$ cat config.mk
export PLATFORM = ihp-sg13g2
export DESIGN_NAME = store_rmw_sequencer
export DESIGN_NICKNAME = d
export VERILOG_FILES = /design/src/rtl/store_rmw_sequencer.sv
export SDC_FILE = /design/constraint.sdc
export NUM_CORES = 1
export LEC_CHECK = 0
export BUFFER_PORTS_ARGS = -buffer_cell sg13g2_buf_2
export CAP_MARGIN = 5
export CORE_MARGIN = 20
export CORE_UTILIZATION = 53
export CTS_CLUSTER_SIZE = 6
export DETAILED_ROUTE_END_ITERATION = 10
export PLACE_DENSITY = 0.82
export SLEW_MARGIN = 30
export SYNTH_ARGS = -nofsm -noshare
export SYNTH_HDL_FRONTEND = slang
export SYNTH_SLANG_ARGS = --single-unit
export TNS_END_PERCENT = 50
$ cat constraint.sdc
create_clock -name clk -period 1.7 [get_ports clk]
set_input_delay 0.17 -clock clk [delete_from_list [all_inputs] [get_ports clk]]
set_output_delay 0.17 -clock clk [all_outputs]
set_load 0.05 [all_outputs]
$ cat src/rtl/store_rmw_sequencer.sv
// Read-modify-write sequencer for sub-doubleword stores into a 64-bit data memory.
// SB/SH/SW read the doubleword, merge the store lanes and write back; SD writes directly.
module store_rmw_sequencer #(
    parameter int unsigned ADDR_W  = 64,
    parameter int unsigned TIMEOUT = 255
) (
    input  logic              clk,
    input  logic              reset,
    input  logic              StoreValid,
    output logic              StoreReady,
    input  logic [ADDR_W-1:0] StoreAddr,
    input  logic [63:0]       StoreData,
    input  logic [1:0]        StoreType,
    output logic              StoreDone,
    output logic              StoreErr,
    output logic              Busy,
    output logic              MemReq,
    output logic              MemWe,
    output logic [ADDR_W-1:0] MemAddr,
    output logic [63:0]       MemWData,
    input  logic [63:0]       MemRData,
    input  logic              MemAck
);

    localparam int unsigned CntW = (TIMEOUT > 1) ? $clog2(TIMEOUT) : 1;
    localparam logic [CntW-1:0] CntLast = CntW'(TIMEOUT - 1);

    typedef enum logic [1:0] {StIdle, StRead, StWrite} state_e;

    state_e            state_q, state_d;
    logic [CntW-1:0]   cnt_q, cnt_d;
    logic [ADDR_W-1:0] addr_q, addr_d;
    logic [63:0]       wdata_q, wdata_d;
    logic [31:0]       data_q, data_d;
    logic [1:0]        type_q, type_d;
    logic [2:0]        off_q, off_d;
    logic              req_q, req_d;
    logic              we_q, we_d;
    logic              done_q, done_d;
    logic              err_q, err_d;

    logic              misaligned;
    logic              timeout_hit;
    logic [3:0]        nbytes;
    logic [2:0]        src;
    logic [63:0]       merged;

    assign StoreReady  = (state_q == StIdle) && !reset;
    assign Busy        = (state_q != StIdle);
    assign MemReq      = req_q;
    assign MemWe       = we_q;
    assign MemAddr     = addr_q;
    assign MemWData    = wdata_q;
    assign StoreDone   = done_q;
    assign StoreErr    = err_q;
    assign timeout_hit = (TIMEOUT != 0) && (cnt_q == CntLast);
    assign nbytes      = 4'd1 << type_q;

    always_comb begin
        case (StoreType)
            2'd0:    misaligned = 1'b0;
            2'd1:    misaligned = StoreAddr[0];
            2'd2:    misaligned = |StoreAddr[1:0];
            default: misaligned = |StoreAddr[2:0];
        endcase
    end

    // Replace lanes [off .. off+n-1] of the read doubleword with the low store bytes.
    always_comb begin
        merged = MemRData;
        src    = '0;
        for (int i = 0; i < 8; i++) begin
            src = 3'(i) - off_q;
            if ((4'(i) >= {1'b0, off_q}) && (4'(i) < ({1'b0, off_q} + nbytes))) begin
                merged[8*i +: 8] = data_q[8*src[1:0] +: 8];
            end
        end
    end

    always_comb begin
        state_d = state_q;
        cnt_d   = cnt_q;
        addr_d  = addr_q;
        wdata_d = wdata_q;
        data_d  = data_q;
        type_d  = type_q;
        off_d   = off_q;
        done_d  = 1'b0;
        err_d   = 1'b0;
        unique case (state_q)
            StIdle: begin
                if (StoreValid && StoreReady) begin
                    if (misaligned) begin
                        done_d = 1'b1;
                        err_d  = 1'b1;
                    end else begin
                        addr_d = {StoreAddr[ADDR_W-1:3], 3'b000};
                        data_d = StoreData[31:0];
                        type_d = StoreType;
                        off_d  = StoreAddr[2:0];
                        cnt_d  = '0;
                        if (StoreType == 2'd3) begin
                            wdata_d = StoreData;
                            state_d = StWrite;
                        end else begin
                            state_d = StRead;
                        end
                    end
                end
            end
            StRead: begin
                if (MemAck) begin
                    wdata_d = merged;
                    cnt_d   = '0;
                    state_d = StWrite;
                end else if (timeout_hit) begin
                    cnt_d   = '0;
                    done_d  = 1'b1;
                    err_d   = 1'b1;
                    state_d = StIdle;
                end else begin
                    cnt_d = cnt_q + 1'b1;
                end
            end
            StWrite: begin
                if (MemAck) begin
                    cnt_d   = '0;
                    done_d  = 1'b1;
                    state_d = StIdle;
                end else if (timeout_hit) begin
                    cnt_d   = '0;
                    done_d  = 1'b1;
                    err_d   = 1'b1;
                    state_d = StIdle;
                end else begin
                    cnt_d = cnt_q + 1'b1;
                end
            end
            default: state_d = StIdle;
        endcase
        req_d = (state_d != StIdle);
        we_d  = (state_d == StWrite);
    end

    always_ff @(posedge clk) begin
        if (reset) begin
            state_q <= StIdle;
            cnt_q   <= '0;
            addr_q  <= '0;
            wdata_q <= '0;
            data_q  <= '0;
            type_q  <= '0;
            off_q   <= '0;
            req_q   <= 1'b0;
            we_q    <= 1'b0;
            done_q  <= 1'b0;
            err_q   <= 1'b0;
        end else begin
            state_q <= state_d;
            cnt_q   <= cnt_d;
            addr_q  <= addr_d;
            wdata_q <= wdata_d;
            data_q  <= data_d;
            type_q  <= type_d;
            off_q   <= off_d;
            req_q   <= req_d;
            we_q    <= we_d;
            done_q  <= done_d;
            err_q   <= err_d;
        end
    end

endmodule

==> summary.md, run 1 <==
| Metric | Value |
|---|---|
| CTS buffer count | `49` |
| Gpl congestion | `0.6186` |
| Slew of the pin with the lowest slew margin | `495.3 ps` |
| Clock Skew | `6.834 ps` |
| Final period util | `90.43%` |
| CTS tree | `done` |
| Slew Viols, Final | `0` |
| Synth warn | `1` |
| Maximum clock path buffer count | `3` |
| Hold endpoint | `data_q[11]$_SDFFE_PP0P_` |
| Worst R2R Setup Slack | `160 ps` |
| Setup violators final | `0` |
| Slew margin rel. | `80.25%` |
| Initial drt markers | `900` |
| Routed len/inst | `31.19 um` |
| Post-route ant nets | `0` |
| Crit path time final | `1537 ps` |
| Area Growth Syn to Fin | `43.63%` |
| Failing checks | `max-fanout violations` |
| Reg clk slew, reported paths | `30 ps` |
| Post-CTS sizing | `0` |
| Clock root buffer | `buf_8` |
| Synth area leaders | `dfrbpq_1 48%, nand2_1 8.7%, mux4_1 6.9%` |
| Setup TNS | `0 ps` |
| Path depth of the worst reg2reg path | `7` |
| Antenna diodes | `0` |
| Worst hold path type | `input port to flop` |
| First-pass GRT wire length | `81,060 um` |
| Iteration count of the initial detailed-routing pass | `5` |
| Hold Startpoint | `StoreData[11]` |
| Die height | `223.2 um` |
| Yosys cell types | `33` |
| WHS Path Cells | `3` |
| Max-fanout violation count | `1` |
| Initial antenna violation count | `0` |
| Final wirelength | `55,360 um` |
| # IOs | `332` |
| Setup CP Type | `flop to flop` |
| Share of the synthesized area in the top cell type | `48.20%` |
| Most frequent cells in the layout | `343 x buf_2, 213 x nand2_1, 175 x dfrbpq_1, 175 x tiehi, 137 x buf_1` |
| Layout Nets | `1,960` |
| Mapped cell area | `17,790 um2` |
| Post-synthesis sequential area ratio | `48.20%` |
| Total of max-cap violations | `0` |
| Status | `finished with violations` |
| Seq cells post-synth | `175` |
| Fillers | `1,246` |
| # DRC | `0` |
| Crit path max fanout | `8` |
| Fin util | `78.63%` |
| Clock sinks | `175` |
| Tap cells | `0` |
| Final HPWL DP | `40,720 um` |
| Total power density per cell area | `439.0 nW/um2` |
| P_leak | `648.2 nW` |
| Req. time, crit path | `1950 ps` |
| Global route overflow | `0` |
| R2r endpoint | `MemWData[48]$_SDFFE_PP0P_` |
| CP Data Arrival Time | `1780 ps` |
| R2R Path Start | `off_q[1]$_SDFFE_PP0P_` |
| Starting Density | `54.74%` |
| Critical path startpoint category | `flop` |
| Chip width | `223.2 um` |
| Routed via count | `11,020` |
| Skew-Pair Late Insertion Delay | `380 ps` |
| Cell taking the most area after synthesis | `dfrbpq_1` |
| PortBufs | `328` |
| Max VDD drop | `12.97 mV` |
| Critical path capture point type | `flop` |
| Total core area | `32,490 um2` |
| Hold_ws | `25.90 ps` |
| Total power | `11.21 mW` |
| Post-Syn Instances | `1,056` |
| GR Util All Layers | `14.37%` |
| Layout cell share with drive strength beyond 1 | `22.59%` |
| RSZ-0062 raised after global routing | `no` |
| Final Hold Viols | `0` |
| Most common cell after layout, fill and taps aside | `buf_2` |
| Die footprint | `49,810 um2` |
| H-Tree Depth | `5` |
| Number of vias per cell | `6.210` |
| Vias in the first global route | `11,010` |
| Row count | `47` |
| Post-CTS Setup Bufs | `0` |
| Syn Area/Cell | `16.84 um2` |
| Largest net degree at the start of global routing | `17` |
| Fmax | `650.5 MHz` |
==> per-stage QoR <==
step	setup WS (ps)	cells	cell area, um2
floorplan	157.0	1232	19060
global placement	231.0	1600	22150
detailed placement	209.7	1600	22150
CTS	214.3	1774	25530
global route	45.24	1775	25550
finish	162.8	1775	25550
==> worst max path at each step <==
stage,start,end,slack [ps],cells past startpoint
3_5_place_dp,reset,MemWData[47]$_SDFFE_PP0P_,210,9
4_1_cts,off_q[0]$_SDFFE_PP0P_,MemWData[40]$_SDFFE_PP0P_,210,7
2_1_floorplan,state_q[1]$_SDFF_PP0_,MemWData[48]$_SDFFE_PP0P_,160,7
3_3_place_gp,reset,MemWData[46]$_SDFFE_PP0P_,230,9
6_report,off_q[1]$_SDFFE_PP0P_,MemWData[48]$_SDFFE_PP0P_,160,7
5_1_grt,state_q[0]$_SDFF_PP0_,MemWData[46]$_SDFFE_PP0P_,50,8
==> power by group <==
part / total [mW] / internal, mW / switching, mW
clock: 4.23 / 2.82 / 1.41
sequential: 5.81 / 5.74 / 0.0688
combinational: 1.17 / 0.520 / 0.652
==> Yosys cell counts, drive strengths merged <==
| cell type | count |
|---|---|
| inv | 12 |
| buf | 115 |
| o21ai | 60 |
| dfrbpq | 175 |
| nand2 | 214 |
| and2 | 11 |
| or3 | 2 |
| nor2 | 18 |
| nand2b | 11 |
| mux4 | 32 |
| nand4 | 36 |
| and3 | 32 |
| and4 | 3 |
| mux2 | 8 |
| tiehi | 1 |
| or4 | 1 |
| nor2b | 4 |
| nor3 | 4 |
| a221oi | 44 |
| or2 | 5 |
| nor4 | 1 |
| a21o | 13 |
| a22oi | 10 |
| a21oi | 124 |
| tielo | 1 |
| nand3 | 94 |
| nand3b | 25 |
==> layer usage <==
metal | track usage [%] | vias to the layer above | wire length (um)
Metal5 | 0 | - | 18
Metal4 | 0.9523 | 8 | 3860
Metal3 | 22.21 | 598 | 24290
Metal2 | 35.88 | 5207 | 27190
Metal1 | - | 5210 | -
==> critical path, stage by stage, from the launching register on <==
cell and delay [ps]:
dfrbpq_1 200, buf_1 150, buf_1 180, nand2b_1 110
a21oi_1 300, o21ai_1 160, a221oi_1 190, nand3b_1 120
==> kinds of logic after synthesis <==
group / after synthesis / synth area share (%)
AOI/OAI and AO/OA: 251 / 14.51
buffers and inverters: 127 / 6.457
DFF: 175 / 48.20
muxes: 40 / 7.671
other: 2 / 0.08161
and+or+nand+nor: 461 / 23.08
==> repair_timing <==
action / in CTS / in global routing
setup endpoints to repair: 0 / 0
endpoints found under the hold margin: 113 / 1
hold buffers: 110 / 1
==> flip-flops by register name (all words and copies together), names as in the netlist <==
signal and flops:
MemWData 64, MemAddr 61, data_q 32, cnt_q 8, off_q 3, state_q 2, type_q 2, MemReq 1
StoreDone 1, StoreErr 1
==> cell type report <==
cell class	instances	area (um2)	area share [%]
Sequential cell	175	8573	33.56
Clock buffer	49	1504	5.888
Multi-Input combinational cell	752	8050	31.51
Inverter	12	65.32	0.2557
Tie cell	178	1292	5.057
Clock inverter	15	81.65	0.3196
Timing Repair Buffer	594	5980	23.41
(Power assumes the default switching activity.)
==> run 2: changes to the inputs <==
--- a/config.mk
+++ b/config.mk
@@ -14,2 +14,3 @@
 export PLACE_DENSITY = 0.82
+export RECOVER_POWER = 100
 export SLEW_MARGIN = 30
--- a/constraint.sdc
+++ b/constraint.sdc
@@ -3,2 +3,2 @@
 set_output_delay 0.17 -clock clk [all_outputs]
-set_load 0.05 [all_outputs]
+set_load 0.1 [all_outputs]
==> summary.md, run 2 (synthesis results as in run 1) <==
| Metric | Value |
|---|---|
| Max VDD drop | `13.11 mV` |
| Skew-Pair Late Insertion Delay | `380 ps` |
| Layout Nets | `1,975` |
| Failing checks | `max-fanout violations` |
| PnR worst setup slack | `84.88 ps` |
| Total power | `11.40 mW` |
| Hold_ws | `26.14 ps` |
| Post-CTS sizing | `0` |
| GR Util All Layers | `14.82%` |
| Slew margin rel. | `79.78%` |
| RSZ-0062 raised after global routing | `no` |
| Routed len/inst | `31.78 um` |
| PortBufs | `328` |
| CTS Hold Buffers Added | `120` |
| Setup TNS | `0 ps` |
| Tap cells | `0` |
| Slew Viols, Final | `0` |
| Final wirelength | `56,880 um` |
| Fmax | `619.1 MHz` |
| Post-route ant nets | `0` |
| Clock sinks | `175` |
| Initial antenna violation count | `0` |
| CTS tree | `done` |
| Crit path time final | `1615 ps` |
| Clock Skew | `8.430 ps` |
| Setup CP Type | `input port to flop` |
| Most common cell after layout, fill and taps aside | `buf_1` |
| Initial drt markers | `1,069` |
| Place WS | `189.7 ps` |
| P_leak | `634.5 nW` |
| Post-CTS Setup Bufs | `0` |
| Total power density per cell area | `446.5 nW/um2` |
| Crit path max fanout | `8` |
| Area Growth Syn to Fin | `43.59%` |
| H-Tree Depth | `5` |
| Row count | `47` |
| Non-filler cells, final | `1,790` |
| Maximum clock path buffer count | `3` |
| Largest net degree at the start of global routing | `17` |
| Reg clk slew, reported paths | `30 ps` |
| Number of vias per cell | `6.275` |
| Max-fanout violation count | `1` |
| Clock root buffer | `buf_8` |
| Die footprint | `49,810 um2` |
| CTS buffer count | `49` |
| Slew of the pin with the lowest slew margin | `506.9 ps` |
| Global route overflow | `0` |
| Critical path startpoint category | `input port` |
| Total of max-cap violations | `0` |
| Layout cell share with drive strength beyond 1 | `14.97%` |
| Final Hold Viols | `0` |
| Most frequent cells in the layout | `276 x buf_1, 213 x nand2_1, 206 x buf_2` |
| Req. time, crit path | `1930 ps` |
| DP Cell Count | `1,605` |
| Setup violators final | `0` |
| Final period util | `95.01%` |
| Max reg flops | `64` |
| Final HPWL DP | `39,730 um` |
| CP Data Arrival Time | `1840 ps` |
| Worst R2R Setup Slack | `120 ps` |
| First-pass GRT wire length | `83,100 um` |
| Starting Density | `54.74%` |
| Status | `finished with violations` |
| Gpl congestion | `0.6219` |
| Die height | `223.2 um` |
| Antenna diodes | `0` |
| Vias in the first global route | `11,030` |
| Routed via count | `11,230` |
| # DRC | `0` |
| # IOs | `332` |
| Chip width | `223.2 um` |
| Total core area | `32,490 um2` |
| Iteration count of the initial detailed-routing pass | `5` |
| Critical path capture point type | `flop` |
| Worst hold path type | `input port to flop` |
run 2: path summary, 6_finish.rpt:
path | cells past startpoint | startpoint | endpoint
worst max-delay path | 9 | reset | MemAddr[6]$_SDFFE_PP0P_
worst min-delay path | 3 | StoreData[17] | data_q[17]$_SDFFE_PP0P_
worst max register to register | 8 | state_q[0]$_SDFF_PP0_ | MemWData[36]$_SDFFE_PP0P_
worst min register to register | 2 | MemWData[8]$_SDFFE_PP0P_ | MemWData[8]$_SDFFE_PP0P_
run 2: per-layer routing:
metal	track usage, %	vias to the layer above	routed length (um)
Metal1	-	5251	-
Metal2	37.97	5270	27060
Metal3	22.10	702	24690
Metal4	0.9701	9	5035
Metal5	0.04251	-	98
run 2: layout make-up:
type,instances,area (um2)
Clock buffer,49,1504
Clock inverter,15,81.65
Fill cell,1311,6951
Inverter,12,65.32
Multi-Input combinational cell,752,8050
Sequential cell,175,8575
Tie cell,178,1292
Timing Repair Buffer,609,5971
run 2: where the power goes:
group / internal [mW] / switching, mW / total, mW
logic: 0.515 / 0.839 / 1.35
registers: 5.74 / 0.0684 / 5.81
clock network: 2.82 / 1.42 / 4.24
run 2: through the flow:
step | util (%) | instance area [um2]
2_1_floorplan | - | 19180
6_report | 78.61 | 25540
4_1_cts | 79.33 | 25770
3_3_place_gp | 68.41 | 22230
3_5_place_dp | 68.41 | 22230
5_1_grt | 78.61 | 25540
run 2: critical path: stages:
cell and delay [ps]:
dlygate4sd3_1 360, buf_2 120, nor3_2 150, and2_1 150, and2_1 200, buf_1 220
buf_1 220, nand2_1 110, a21oi_1 130
==> run 3: changes to the inputs <==
REMOVE_ABC_BUFFERS = 1   (was default)
SLEW_MARGIN = 20   (was 30)
==> summary.md, run 3 (synthesis results as in run 1) <==
| Metric | Value |
|---|---|
| Hold Startpoint | `StoreData[36]` |
| Starting Density | `54.74%` |
| Post-CTS sizing | `0` |
| # IOs | `332` |
| Slew of the pin with the lowest slew margin | `484.5 ps` |
| Maximum clock path buffer count | `3` |
| Status | `finished with violations` |
| Area Growth Syn to Fin | `43.21%` |
| Chip width | `223.2 um` |
| Critical path startpoint category | `input port` |
| R2R Path Start | `state_q[1]$_SDFF_PP0_` |
| Fin util | `78.40%` |
| Cell mode on critical path | `buf_1` |
| CTS tree | `done` |
| Setup violators final | `0` |
| Hold endpoint | `MemWData[36]$_SDFFE_PP0P_` |
| Reg clk slew, reported paths | `30 ps` |
| Initial antenna violation count | `0` |
| Req. time, crit path | `1940 ps` |
| Die height | `223.2 um` |
| Total of max-cap violations | `0` |
| Final Instance Area | `25,470 um2` |
| Critical path capture point type | `flop` |
| R2r endpoint | `MemWData[37]$_SDFFE_PP0P_` |
| PortBufs | `328` |
| CP Buf/Inv Count | `5` |
| Max reg flops | `64` |
| CP Data Arrival Time | `1840 ps` |
| Non-filler cells, final | `1,794` |
| Layout cell share with drive strength beyond 1 | `14.55%` |
| RSZ-0062 raised after global routing | `no` |
| DP Cell Count | `1,612` |
| Slowest-stage cell, CP | `dlygate4sd3_1` |
| Post-route ant nets | `0` |
| Iteration count of the initial detailed-routing pass | `5` |
| Initial drt markers | `875` |
| Max VDD drop | `7.730 mV` |
| Post-CTS Setup Bufs | `0` |
| Fillers | `1,373` |
| First-pass GRT wire length | `81,690 um` |
| Placed inst area | `22,240 um2` |
| Global route overflow | `0` |
| WHS Path Cells | `3` |
| Antenna diodes | `0` |
| Worst path cell trace | `dlygate4sd3_1 -> buf_1 -> a21oi_1 -> a21o_1 -> and2_1 -> buf_1 -> buf_1 -> buf_1 -> nand2_1 -> a21oi_1` |
| Most frequent cells in the layout | `287 x buf_1, 214 x nand2_1, 205 x buf_2` |
| Worst R2R Setup Slack | `110 ps` |
| Layout Nets | `1,979` |
| Vias in the first global route | `10,780` |
| Path depth of the worst reg2reg path | `7` |
| Crit path time final | `1598 ps` |
| Skew-Pair Late Insertion Delay | `370 ps` |
| Crit path max fanout | `7` |
| Slew margin rel. | `80.68%` |
| Routed len/inst | `31.43 um` |
| CP max stage delay | `370 ps` |
| CP top delay family | `buffers and inverters` |
| Total power density per cell area | `446.6 nW/um2` |
| Failing checks | `max-fanout violations` |
| Routed via count | `11,110` |
| Total core area | `32,490 um2` |
| Die footprint | `49,810 um2` |
| Hold_ws | `27.94 ps` |
| CTS Hold Buffers Added | `118` |
| Slew Viols, Final | `0` |
| GR Util All Layers | `14.60%` |
| Clock sinks | `175` |
| Setup CP Type | `input port to flop` |
| Max-fanout violation count | `1` |
| Clock root buffer | `buf_8` |
| Final HPWL DP | `40,080 um` |
| Worst hold path type | `input port to flop` |
| Row count | `47` |
| Tap cells | `0` |
| Final wirelength | `56,390 um` |
| H-Tree Depth | `5` |
| Largest net degree at the start of global routing | `17` |
| P_leak | `622.1 nW` |
| Fmax | `625.7 MHz` |
| Final Hold Viols | `0` |
| CTS buffer count | `49` |
| Gpl congestion | `0.6218` |
| # DRC | `0` |
| Final period util | `94.01%` |
| Most common cell after layout, fill and taps aside | `buf_1` |
| Number of vias per cell | `6.190` |
| Clock Skew | `5.912 ps` |
-- run 3: worst max-delay path by stage --
stage | slack [ps] | end | from | cells after the start
2_1_floorplan | -1690 | MemWData[31]$_SDFFE_PP0P_ | state_q[1]$_SDFF_PP0_ | 5
3_3_place_gp | 170 | MemWData[37]$_SDFFE_PP0P_ | state_q[1]$_SDFF_PP0_ | 7
6_report | 100 | data_q[9]$_SDFFE_PP0P_ | StoreType[0] | 10
4_1_cts | 130 | MemWData[37]$_SDFFE_PP0P_ | state_q[1]$_SDFF_PP0_ | 7
3_5_place_dp | 150 | MemWData[37]$_SDFFE_PP0P_ | state_q[1]$_SDFF_PP0_ | 7
5_1_grt | 20 | MemWData[9]$_SDFFE_PP0P_ | state_q[1]$_SDFF_PP0_ | 7
-- run 3: per-layer routing --
| metal | wire length (um) | GRT usage (%) | vias to the layer above |
|---|---|---|---|
| Metal5 | 125 | 0 | - |
| Metal4 | 4404 | 1.175 | 15 |
| Metal3 | 24100 | 21.58 | 683 |
| Metal2 | 27760 | 37.49 | 5162 |
| Metal1 | - | - | 5245 |
-- run 3: power breakdown --
part	switching, mW	total [mW]	internal, mW
registers	0.0646	5.80	5.74
logic	0.833	1.34	0.506
clock network	1.41	4.23	2.82
total	2.31	11.4	9.07
-- run 3: worst min-delay path: stages --
cell and delay, ps:
buf_2 60, nand4_1 40, nand3_1 80
-- run 3: cell type report --
type | instances | area, um2 | area share, %
clock buffer | 49 | 1504 | 5.905
clock inverter | 15 | 81.65 | 0.3205
inverter | 12 | 65.32 | 0.2564
multi-input combinational | 752 | 8043 | 31.58
sequential | 175 | 8573 | 33.66
tie | 178 | 1292 | 5.072
timing repair buffer | 613 | 5913 | 23.21
-- run 3: stage by stage --
stage | worst slack [ps] | setup TNS, ps | total power [mW]
after floorplan | -1687 | -231110 | 6.556
after global placement | 168.9 | 0 | 6.970
after detailed placement | 150.4 | 0 | 6.992
after CTS | 130.0 | 0 | 11.35
after global routing | 22.96 | 0 | 11.67
final | 101.8 | 0 | 11.38
